## src/rtl/pipeline_hazard_ctrl.sv

```systemverilog
// Hazard controller for a 4-stage pipeline. It stalls on load-use hazards, flushes on
// taken branches, holds ID while the multi-cycle mul/div unit runs, and freezes on HALT.
module pipeline_hazard_ctrl #(
  parameter int unsigned REG_AW     = 4,
  parameter int unsigned MUL_CYCLES = 3,
  parameter int unsigned DIV_CYCLES = 8,
  parameter int unsigned CNT_W      = 16
) (
  input  logic              clk,
  input  logic              rst_n,
  input  logic              id_valid,
  input  logic [3:0]        id_opcode,
  input  logic [3:0]        id_funccode,
  input  logic [REG_AW-1:0] id_rs,
  input  logic [REG_AW-1:0] id_rt,
  input  logic              ex_memread,
  input  logic [REG_AW-1:0] ex_rd,
  input  logic              ex_branch_taken,
  output logic              pc_write,
  output logic              ifid_write,
  output logic              ifid_flush,
  output logic              idex_bubble,
  output logic              md_start,
  output logic              md_op,
  output logic              md_abort,
  output logic              md_busy,
  output logic              halted,
  output logic [CNT_W-1:0]  stall_cycles
);

  // Sized for the longer of the two latencies so either reload value fits.
  localparam int unsigned MaxCycles = (MUL_CYCLES > DIV_CYCLES) ? MUL_CYCLES : DIV_CYCLES;
  localparam int unsigned MdCntW    = $clog2(MaxCycles) + 1;

  typedef enum logic [1:0] {StRun, StMdWait, StHalt} state_e;

  state_e              state_q, state_d;
  logic [MdCntW-1:0]   md_cnt_q, md_cnt_d;
  logic [CNT_W-1:0]    stall_q, stall_d;

  logic is_mul, is_div, is_load_op, is_halt, uses_rt, load_use;

  // Decode of the instruction sitting in ID.
  always_comb begin
    is_mul     = (id_opcode == 4'd0) && (id_funccode == 4'd4);
    is_div     = (id_opcode == 4'd0) && (id_funccode == 4'd5);
    is_load_op = (id_opcode == 4'd8);
    is_halt    = (id_opcode == 4'd15);
    uses_rt    = (id_opcode == 4'd0) || (id_opcode == 4'd11) ||
                 (id_opcode == 4'd4) || (id_opcode == 4'd5) || (id_opcode == 4'd6);
    load_use   = id_valid && ex_memread && (ex_rd != '0) &&
                 ((ex_rd == id_rs) || (uses_rt && (ex_rd == id_rt)));
  end

  // Next-state and pipeline enables; priority is branch > halt > load-use > mul/div issue.
  always_comb begin
    state_d     = state_q;
    md_cnt_d    = md_cnt_q;
    pc_write    = 1'b1;
    ifid_write  = 1'b1;
    ifid_flush  = 1'b0;
    idex_bubble = 1'b0;
    md_start    = 1'b0;
    md_op       = 1'b0;
    md_abort    = 1'b0;
    md_busy     = 1'b0;
    halted      = 1'b0;
    unique case (state_q)
      StRun: begin
        if (ex_branch_taken) begin
          ifid_flush  = 1'b1;
          idex_bubble = 1'b1;
        end else if (id_valid && is_halt) begin
          state_d = StHalt;
        end else if (load_use) begin
          pc_write    = 1'b0;
          ifid_write  = 1'b0;
          idex_bubble = 1'b1;
        end else if (id_valid && (is_mul || is_div)) begin
          md_start    = 1'b1;
          md_op       = is_div;
          pc_write    = 1'b0;
          ifid_write  = 1'b0;
          idex_bubble = 1'b1;
          md_cnt_d    = is_div ? MdCntW'(DIV_CYCLES - 1) : MdCntW'(MUL_CYCLES - 1);
          // A single-cycle unit needs no wait state: the op enters EX next cycle.
          if ((is_div ? DIV_CYCLES : MUL_CYCLES) > 1) state_d = StMdWait;
        end
      end
      StMdWait: begin
        md_busy = 1'b1;
        if (ex_branch_taken) begin
          ifid_flush  = 1'b1;
          idex_bubble = 1'b1;
          md_abort    = 1'b1;
          md_cnt_d    = '0;
          state_d     = StRun;
        end else if (md_cnt_q != '0) begin
          pc_write    = 1'b0;
          ifid_write  = 1'b0;
          idex_bubble = 1'b1;
          md_cnt_d    = md_cnt_q - 1'b1;
        end else begin
          state_d = StRun;
        end
      end
      StHalt: begin
        pc_write    = 1'b0;
        ifid_write  = 1'b0;
        idex_bubble = 1'b1;
        halted      = 1'b1;
      end
      default: state_d = StRun;
    endcase
  end

  // Saturating count of cycles where the PC was held outside HALT.
  always_comb begin
    stall_d = stall_q;
    if (!pc_write && (state_q != StHalt) && !(&stall_q)) stall_d = stall_q + 1'b1;
  end

  assign stall_cycles = stall_q;

  // State, mul/div countdown and performance counter registers.
  always_ff @(posedge clk or negedge rst_n) begin
    if (!rst_n) begin
      state_q  <= StRun;
      md_cnt_q <= '0;
      stall_q  <= '0;
    end else begin
      state_q  <= state_d;
      md_cnt_q <= md_cnt_d;
      stall_q  <= stall_d;
    end
  end

endmodule

```

## config.mk

```make
export PLATFORM = ihp-sg13g2
export DESIGN_NAME = pipeline_hazard_ctrl
export DESIGN_NICKNAME = d
export VERILOG_FILES = /design/src/rtl/pipeline_hazard_ctrl.sv
export SDC_FILE = /design/constraint.sdc
export NUM_CORES = 1
export LEC_CHECK = 0
export CAP_MARGIN = 10
export CORE_MARGIN = 22
export CORE_UTILIZATION = 62
export DETAILED_ROUTE_END_ITERATION = 12
export DONT_BUFFER_PORTS = 1
export MAX_ROUTING_LAYER = Metal4
export PLACE_DENSITY = 0.9
export SLEW_MARGIN = 20
export SYNTH_ARGS = -nofsm -noshare
export SYNTH_HDL_FRONTEND = slang
export SYNTH_SLANG_ARGS = --single-unit
```

## constraint.sdc

```tcl
create_clock -name clk -period 1.4 [get_ports clk]
set_input_delay 0 -clock clk [delete_from_list [all_inputs] [get_ports clk]]
set_output_delay 0 -clock clk [all_outputs]
set_load 0.03 [all_outputs]
```

==> results of run 1 <==
-- final timing paths --
kind	start	to	slack [ns]	cells after the start
worst min-delay path	ex_branch_taken	stall_cycles[15]	0.004	3
min in group asynchronous	rst_n	state_q[1]	0.49	2
worst max-delay path	md_cnt_q[1]	idex_bubble	0.04	8
worst max register to register	state_q[0]	stall_cycles[12]	0.05	8
max in group asynchronous	rst_n	stall_cycles[1]	0.61	3
worst min register to register	md_cnt_q[3]	md_cnt_q[3]	0.29	2
-- flip-flops by register name, indices dropped and copies added (netlist names) --
register	cells
md_cnt_q	4
stall_cycles	16
state_q	2
-- cell families (layout without fill, tap and decap cells) --
family	after synthesis	in the layout	synth area share
xor+xnor	22	22	0.126
flops	22	22	0.424
buf+inv	15	51	0.0464
mux	1	1	0.00714
compound gates	22	22	0.0878
simple gates	82	82	0.309
-- power by group through the flow --
stage	Clock (mW)	Sequential, mW	Combinational, mW
2_1_floorplan	0	0.943	0.116
3_3_place_gp	0	0.914	0.184
3_5_place_dp	0	0.916	0.192
4_1_cts	0.213	0.900	0.208
5_1_grt	0.244	0.901	0.249
6_report	0.209	0.902	0.231
-- placed cells by master, fill, tap and decap left out, drive strengths merged --
| cell | instances |
|---|---|
| a21o | 3 |
| a21oi | 7 |
| a221oi | 2 |
| a22oi | 1 |
| and2 | 5 |
| and3 | 2 |
| and4 | 1 |
| buf | 35 |
| dfrbpq | 22 |
| dlygate4sd3 | 4 |
| inv | 12 |
| mux2 | 1 |
| nand2 | 12 |
| nand2b | 6 |
| nand3 | 10 |
| nand4 | 7 |
| nor2 | 12 |
| nor2b | 5 |
| nor3 | 8 |
| nor4 | 7 |
| o21ai | 9 |
| or2 | 3 |
| or3 | 3 |
| or4 | 1 |
| xnor2 | 18 |
| xor2 | 4 |
-- area by class of cell --
cell class / instances / area [sq um]
clock inverters: 2 / 10.9
repair buffers: 34 / 327
clock buffers: 5 / 45.4
multi-input cells: 127 / 1370
inverters: 10 / 54.4
fillers: 157 / 969
flip-flops and latches: 22 / 1090
-- repair_timing --
item,in CTS,in global routing
gates resized for setup,1,12
endpoints found under the setup margin,5,19
setup buffers,0,4
hold buffers,4,0
pin swaps,1,5
hold endpoints to repair,38,0
-- routing by layer --
layer	GRT usage	up-vias	part of all wire
Metal1	-	661	-
Metal2	0.190	609	0.58
Metal3	0.0822	53	0.36
Metal4	0.00404	0	0.056
Metal5	-	-	0
-- critical path: cells and delay by family, from the launching register on --
family	cells	cell delay [ns]
AO/OA/AOI/OAI	3	0.20
buffers and inverters	3	0.34
flip-flops	1	0.21
AND/OR/NAND/NOR	2	0.42
==> reports/metrics.yaml, run 1 <==
cts_max_level: 2
drive_gt1_frac: 0.115
power.clock.fraction: 0.156
fin_tns_setup_ns: 0
maxCapViolCount: 0
yosysTopAreaCell: "dfrbpq_1"
boundaryPins: 50
wl_mm: 5.59
worst_slew_pin_slew_ns: 0.335
final.hold.worst_slack_ns: 0.00391
hold_class: "input port to flop"
drt_iter0_drc: 86
fin_nets: 225
grt_pass1_wl_mm: 8.41
antenna_left: 0
ys_seq_elements: 22
ys_warn_count: 1
worstSetupEndpointType: "output pin"
grt_use_total: 0.0911
clock_path_buffers: 2
final_core_util: 0.749
start_util: 0.658
crit_slowest_cell: "or3_2"
total_power_mw: 1.34
outcome: "completed"
crit_path_max_incr_delay_ns: 0.24
p_int_mw: 1.05
start_kind: "flop"
drv_slew: 0
clk_latency_ns: 0.20
tap_cells: 0
placed_cell_area_sq_um: 2650
area_delta_synth_final_pct: 13.9
wl_metal4_um: 312
vias_per_cell: 6.62
seqPwrFrac: 0.672
synth.distinct_cells: 30
setup_violations: 0
dp.cells: 182
antenna_found_initial: 0
synthesis.area_sq_um: 2540
arrival_ns: 1.36
skew_ns: 0.00842
die_area_sq_um: 11700
grt_max_degree: 23
maxSlewHeadroom: 0.866
metal3_length_mm: 2.02
ir_drop_mv: 4.34
leakagePower_nw: 80.1
worstSetupPathType: "flop to output pin"
rsz0062_at_grt: "true"
worst_slack_ns: 0.0412
cts.clk_slew.worst_paths_ns: 0.07
pre_cts_ws_ns: 0.0254
switching_share: 0.218
fanout_violations: 0
synth_area_leaders: "dfrbpq_1 (42%), xnor2_1 (10%), nand3_1 (3.6%)"
syn_avg_cell_area_sq_um: 15.5
die_h_um: 108
fin_cells: 200
vias: 1323
netlist_top_cells_count: "dfrbpq_1 (22), xnor2_1 (18), nand2_1 (12)"
cts_tree: "done"
cts.sinks: 22
period_minus_slack_ns: 1.36
gp_congestion: 0.657
grt_pass1_vias: 1231
fp.dieW_um: 108
cp.required_ns: 1.40
synth.top_cell.area_share: 0.424
fin_crit_sh: 0.971
clockRootBuffer: "buf_2"
core-area_sq_um: 3860
hold_violations: 0
synth.most_common_cell: "dfrbpq_1"
num_antenna_cells: 0
synth_cells: 164
avgRoutedWirePerCell_um: 27.9
io_buffers: 0
power_density_nw_per_um2: 464
synth_ff_type: "dfrbpq_1"
worstPathCellList: "nor4_2 -> buf_1 -> a21oi_2 -> o21ai_1 -> a221oi_1 -> buf_2 -> buf_8 -> or3_2"
ys_seq_area_frac: 0.424
cts_buffers: 5
place_hpwl_mm: 4.40
wirelength_metal2_mm: 3.25
p_sw_uw: 292
overflow: 0
fmax_ghz: 0.736
comb_power_share: 0.172
crit_path_max_fanout: 6
synth_nets: 189
stdcell_area_sq_um: 2890
drc: 0
drt-pass1-iter-count: 4
num_rows: 16
(Power assumes the default switching activity.)
==> run 2, diff against run 1 <==
Settings changed: CORE_UTILIZATION 62 to 25, PLACE_DENSITY 0.9 to 0.47.
==> run 2 against run 1 <==
Against the previous run: the run now ends with hold timing unresolved; combinational power decreased by 9.5%; cell area up 1.8%; core utilization shrank 45 points; flip-flop and latch count stayed put; worst setup slack better by 0.11 ns; clock-buffer cell count did not move; die area grew 80%; critical path depth decreased by 1.
==> reports/metrics.yaml, run 2 (synthesis results as in run 1) <==
avgRoutedWirePerCell_um: 27.1  # -2.9%
rr_startpoint: "stall_cycles[3]"
fanout_violations: 0  # unchanged
worstHoldStart: "ex_branch_taken"
fin_nets: 234  # +4.0%
seq_area_sq_um: 1080  # -0.84%
dp.cells: 195  # +7.1%
antenna_found_initial: 0  # unchanged
fin_crit_sh: 0.895  # -0.0755
tap_cells: 0  # unchanged
grt_pass1_wl_mm: 8.76  # +4.2%
hold_class: "input port to flop"
core-area_sq_um: 9860  # +160%
cts_tree: "done"
fin_cells: 209  # +4.5%
min_to: "stall_cycles[15]"
num_antenna_cells: 0  # unchanged
drv_slew: 0  # unchanged
worst_slack_ns: 0.147  # +0.106 ns
cp.required_ns: 1.47  # +0.07 ns
area_delta_synth_final_pct: 15.9
wl_metal4_um: 51  # -84%
antenna_left: 0  # unchanged
grt_max_degree: 23  # unchanged
grt_pass1_vias: 1340  # +8.9%
worst_slew_pin_slew_ns: 0.356  # +0.0210 ns
wl_mm: 5.67  # +1.5%
drt-pass1-iter-count: 4  # unchanged
worstSetupEndpointType: "flop"
drc: 0  # unchanged
die_area_sq_um: 21000  # +80%
grt_use_total: 0.0527  # -0.0384
worstSetupPathType: "flop to flop"
cts.clk_slew.worst_paths_ns: 0.05  # -0.02 ns
arrival_ns: 1.33  # -0.03 ns
vias_per_cell: 5.87  # -11%
period_minus_slack_ns: 1.25  # -0.106 ns
maxSlewHeadroom: 0.858  # -0.00838
die_h_um: 145  # +34%
ir_drop_mv: 3.30  # -24%
start_kind: "flop"
final_cell_mix: "buf_1 (34), dfrbpq_1 (22), xnor2_1 (18)"
io_buffers: 0  # unchanged
setup_violations: 0  # unchanged
cts_buffers: 5  # unchanged
boundaryPins: 50  # unchanged
maxCapViolCount: 0  # unchanged
multi_input_area_sq_um: 1360  # -0.93%
cts_max_level: 2  # unchanged
clockRootBuffer: "buf_4"
gp_congestion: 0.642  # -2.2%
nFillCells: 682  # +330%
layout_commonest_cell: "buf_1"
clock_path_buffers: 2  # unchanged
final_core_util: 0.299  # -0.450
fp.dieW_um: 145  # +34%
overflow: 0  # unchanged
worstRegToRegCells: 7  # -1
crit_path_max_fanout: 4  # -2
drt_iter0_drc: 43  # -50%
pre_cts_ws_ns: -0.0773  # -0.103 ns
cts.sinks: 22  # unchanged
skew_ns: 0.00432  # -0.00410 ns
fmax_ghz: 0.798  # +8.4%
vias: 1227  # -7.3%
reg2reg_to: "stall_cycles[12]"
rsz0062_at_grt: "false"
metal3_length_mm: 2.57  # +27%
holdPathStages: 3  # unchanged
start_util: 0.258  # -0.400
route.top_layer_used: "Metal4"
power_density_nw_per_um2: 473  # +2.0%
final.hold.worst_slack_ns: -0.000143  # -0.00405 ns
drive_gt1_frac: 0.0813  # -0.0337
clk_latency_ns: 0.19  # about the same
place_hpwl_mm: 4.58  # +4.3%
largest_reg_flops: 16  # unchanged
leakagePower_nw: 440  # +450%
num_rows: 26  # +10
hold_violations: 1  # +1
wirelength_metal2_mm: 3.05  # -6.3%
violations: "hold timing"
outcome: "complete, but fails checks"
r2r_setup_slack_ns: 0.15  # +0.10 ns
[run 2: cell types whose count changed in the layout (fill, tap and decap cells not counted), sizes merged]
| cell | before | now |
|---|---|---|
| dlygate4sd3 | 4 | 2 |
| buf | 35 | 46 |
[run 2: power breakdown]
part           switching [mW]  internal, mW
clock network           0.145         0.136
logic                   0.135        0.0742
registers              0.0103         0.893
total                   0.290          1.10
[run 2: metrics by stage]
stage | area [sq um] | total power [mW] | TNS (ns) | hold WS, ns
4_1_cts | 2900 | 1.40 | 0 | 0.000190
3_5_place_dp | 2770 | 1.11 | -0.467 | 0.113
5_1_grt | 2940 | 1.45 | 0 | 0.0192
3_3_place_gp | 2770 | 1.11 | -0.171 | 0.111
6_report | 2940 | 1.39 | 0 | -0.000143
2_1_floorplan | 2540 | 1.06 | 0 | 0.0970
[run 2: metal layers]
| layer | GRT usage | up-vias |
|---|---|---|
| Metal1 | - | 677 |
| Metal2 | 0.0959 | 542 |
| Metal5 | - | - |
| Metal4 | 0 | 0 |
| Metal3 | 0.0599 | 8 |
[run 2: worst max-delay path by stage]
| stage | cells past startpoint | from | to | slack [ns] |
|---|---|---|---|---|
| 6_report | 7 | stall_cycles[3] | stall_cycles[12] | 0.15 |
| 5_1_grt | 7 | md_cnt_q[0] | pc_write | 0.02 |
| 4_1_cts | 6 | stall_cycles[3] | stall_cycles[12] | 0.05 |
| 3_5_place_dp | 7 | state_q[1] | stall_cycles[14] | -0.08 |
| 3_3_place_gp | 7 | state_q[1] | stall_cycles[14] | -0.05 |
| 2_1_floorplan | 8 | md_cnt_q[0] | pc_write | 0.008 |
[run 2: repair_timing]
item | in CTS | in global routing
hold buffers | 2 | 0
endpoints found under the setup margin | 15 | 12
pin swaps | 1 | 1
gates resized for setup | 0 | 1
setup buffers | 1 | 1
hold endpoints to repair | 33 | 0
[run 2: cell type report]
class                      instances  area share
timing repair buffer              43       0.127
clock inverter                     2     0.00370
sequential                        22       0.366
inverter                          10      0.0185
clock buffer                       5      0.0246
multi-input combinational        127       0.460
[run 2: worst max-delay path, cell delays in order, from the launching register on]
cell and delay, ns:
dfrbpq_1 0.20, and4_1 0.20, nand4_1 0.10, buf_2 0.12, or3_1 0.17, nor2_2 0.09, nand4_1 0.15, xnor2_1 0.12
==> run 3, diff against run 2 <==
Settings changed: REMOVE_ABC_BUFFERS set to 1.
==> run 3 against run 2 <==
Against the previous run: via count rose by 2.3%; flip-flop and latch count did not move; fmax fell by 4.9%; worst hold slack improved by 0.011 ns; clock-buffer cell count did not move; first-iteration DRC count rose by 9.3%; global-route usage fell by 0.20 points; the flow now finishes without violations; critical endpoint unchanged; die area did not move; clock power fell by 1%; largest cell class unchanged; critical path depth rose by 3; non-clock buffer count rose by 2.
==> reports/metrics.yaml, run 3 (synthesis results as in run 1) <==
outcome: "completed"
io_buffers: 0  # unchanged
gp_congestion: 0.743  # +16%
final_cell_mix: "buf_1 (37), dfrbpq_1 (19), xnor2_1 (18)"
worst_slack_ns: 0.0821  # -0.0647 ns
hold_class: "input port to flop"
maxSlewHeadroom: 0.877  # +0.0193
fin_crit_sh: 0.941  # +0.0462
metal2_usage: 0.0806  # -0.0153
arrival_ns: 1.39  # +0.06 ns
fanout_violations: 0  # unchanged
overflow: 0  # unchanged
multi_input_area_sq_um: 1370  # +0.80%
drt-pass1-iter-count: 4  # unchanged
worst_slew_pin_slew_ns: 0.307  # -0.0484 ns
antenna_left: 0  # unchanged
maxCapViolCount: 0  # unchanged
pre_cts_ws_ns: -0.00847  # +0.0688 ns
core-area_sq_um: 9860  # unchanged
cp.required_ns: 1.47  # about the same
num_rows: 26  # unchanged
fp.dieW_um: 145  # unchanged
fin_nets: 236  # +0.85%
use_metal4: 0  # unchanged
die_h_um: 145  # unchanged
layout_commonest_cell: "buf_1"
place_hpwl_mm: 4.42  # -3.6%
metal3_usage: 0.0665  # +0.00660
avgRoutedWirePerCell_um: 26.7  # -1.5%
num_antenna_cells: 0  # unchanged
grt_max_degree: 23  # unchanged
largest_reg_flops: 16  # unchanged
setup_violations: 0  # unchanged
die_area_sq_um: 21000  # unchanged
grt_pass1_vias: 1308  # -2.4%
drv_slew: 0  # unchanged
power_density_nw_per_um2: 469  # -0.93%
vias: 1255  # +2.3%
drive_gt1_frac: 0.0995  # +0.0182
start_kind: "flop"
skew_ns: 0.00409  # -0.000233 ns
leakagePower_nw: 437  # -0.49%
clk_latency_ns: 0.19  # about the same
boundaryPins: 50  # unchanged
worstSetupPathType: "flop to flop"
rsz0062_at_grt: "true"
grt_pass1_wl_mm: 8.58  # -2.1%
start_util: 0.258  # unchanged
nFillCells: 682  # unchanged
drc: 0  # unchanged
final.hold.worst_slack_ns: 0.0105  # +0.0107 ns
seq_area_sq_um: 1080  # +0.51%
cts_max_level: 2  # unchanged
area_delta_synth_final_pct: 17.9
clock_path_buffers: 2  # unchanged
ir_drop_mv: 3.28  # -0.72%
hold_violations: 0  # -1
grt_use_total: 0.0507  # -0.00197
cts.clk_slew.worst_paths_ns: 0.05  # about the same
top_usage_layer: "Metal2"
vias_per_cell: 5.95  # +1.3%
fmax_ghz: 0.759  # -4.9%
cts_buffers: 5  # unchanged
antenna_found_initial: 0  # unchanged
cts.sinks: 22  # unchanged
tap_cells: 0  # unchanged
worstSetupEndpointType: "flop"
drt_iter0_drc: 47  # +9.3%
clockRootBuffer: "buf_4"
wl_mm: 5.64  # -0.60%
cts_tree: "done"
period_minus_slack_ns: 1.32  # +0.0647 ns
crit_path_max_fanout: 4  # unchanged
-- run 3: cell types whose count changed in the layout (fill, tap and decap cells not counted), sizes merged --
cell / before / now
buf: 46 / 47
dlygate4sd3: 2 / 3
-- run 3: worst max-delay path, cell delays in order, from the launching register on --
cell      delay (ns)
dfrbpq_1        0.21
nor4_2          0.06
buf_1           0.08
a21oi_1         0.08
o21ai_1         0.07
a221oi_1        0.12
buf_2           0.13
buf_2           0.10
buf_1           0.10
nand4_1         0.13
xnor2_1         0.12
-- run 3: metal layers --
metal / vias up / routed length, um
Metal3: 3 / 2830
Metal4: 0 / 19
Metal1: 680 / -
Metal5: - / 0
Metal2: 572 / 2790
-- run 3: final cells by class --
| type | instances | area share |
|---|---|---|
| clock buffer | 5 | 0.0242 |
| inverter | 10 | 0.0182 |
| timing repair buffer | 45 | 0.136 |
| clock inverter | 2 | 0.00364 |
| sequential | 22 | 0.362 |
| multi-input combinational | 127 | 0.456 |
-- run 3: per-stage QoR --
| step | setup TNS [ns] | area, sq um | std cells | power, mW | util |
|---|---|---|---|---|---|
| floorplan | -3.34 | 2480 | 159 | 1.05 | - |
| global placement | -0.0937 | 2730 | 191 | 1.11 | 0.277 |
| finish | 0 | 2990 | 211 | 1.40 | 0.304 |
| global route | -0.0000293 | 2990 | 211 | 1.46 | 0.304 |
| CTS | 0 | 2900 | 204 | 1.41 | 0.294 |
| detailed placement | -0.0147 | 2730 | 191 | 1.11 | 0.277 |
-- run 3: worst paths after layout --
path                            startpoint  depth (start not counted)          endpoint  slack [ns]
max                            md_cnt_q[1]                         10  stall_cycles[12]        0.08
max reg2reg                    md_cnt_q[1]                         10  stall_cycles[12]        0.08
min in group asynchronous            rst_n                          1   stall_cycles[9]        0.34
max in group asynchronous            rst_n                          3  stall_cycles[13]        0.54
min                        ex_branch_taken                          3  stall_cycles[15]        0.01
min reg2reg                    md_cnt_q[3]                          2       md_cnt_q[3]        0.28
-- run 3: timing repair --
action / CTS / global route
hold buffers: 3 / 0
pin swaps: 1 / 4
endpoints found under the hold margin: 37 / 0
gates resized for setup: 1 / 9
setup buffers: 3 / 4
setup endpoints to repair: 12 / 13
-- run 3: power by group --
part	switching, mW	total (mW)	internal [mW]
clock	0.141	0.277	0.136
sequential	0.0124	0.907	0.895
combinational	0.136	0.219	0.0833
total	0.289	1.40	1.11
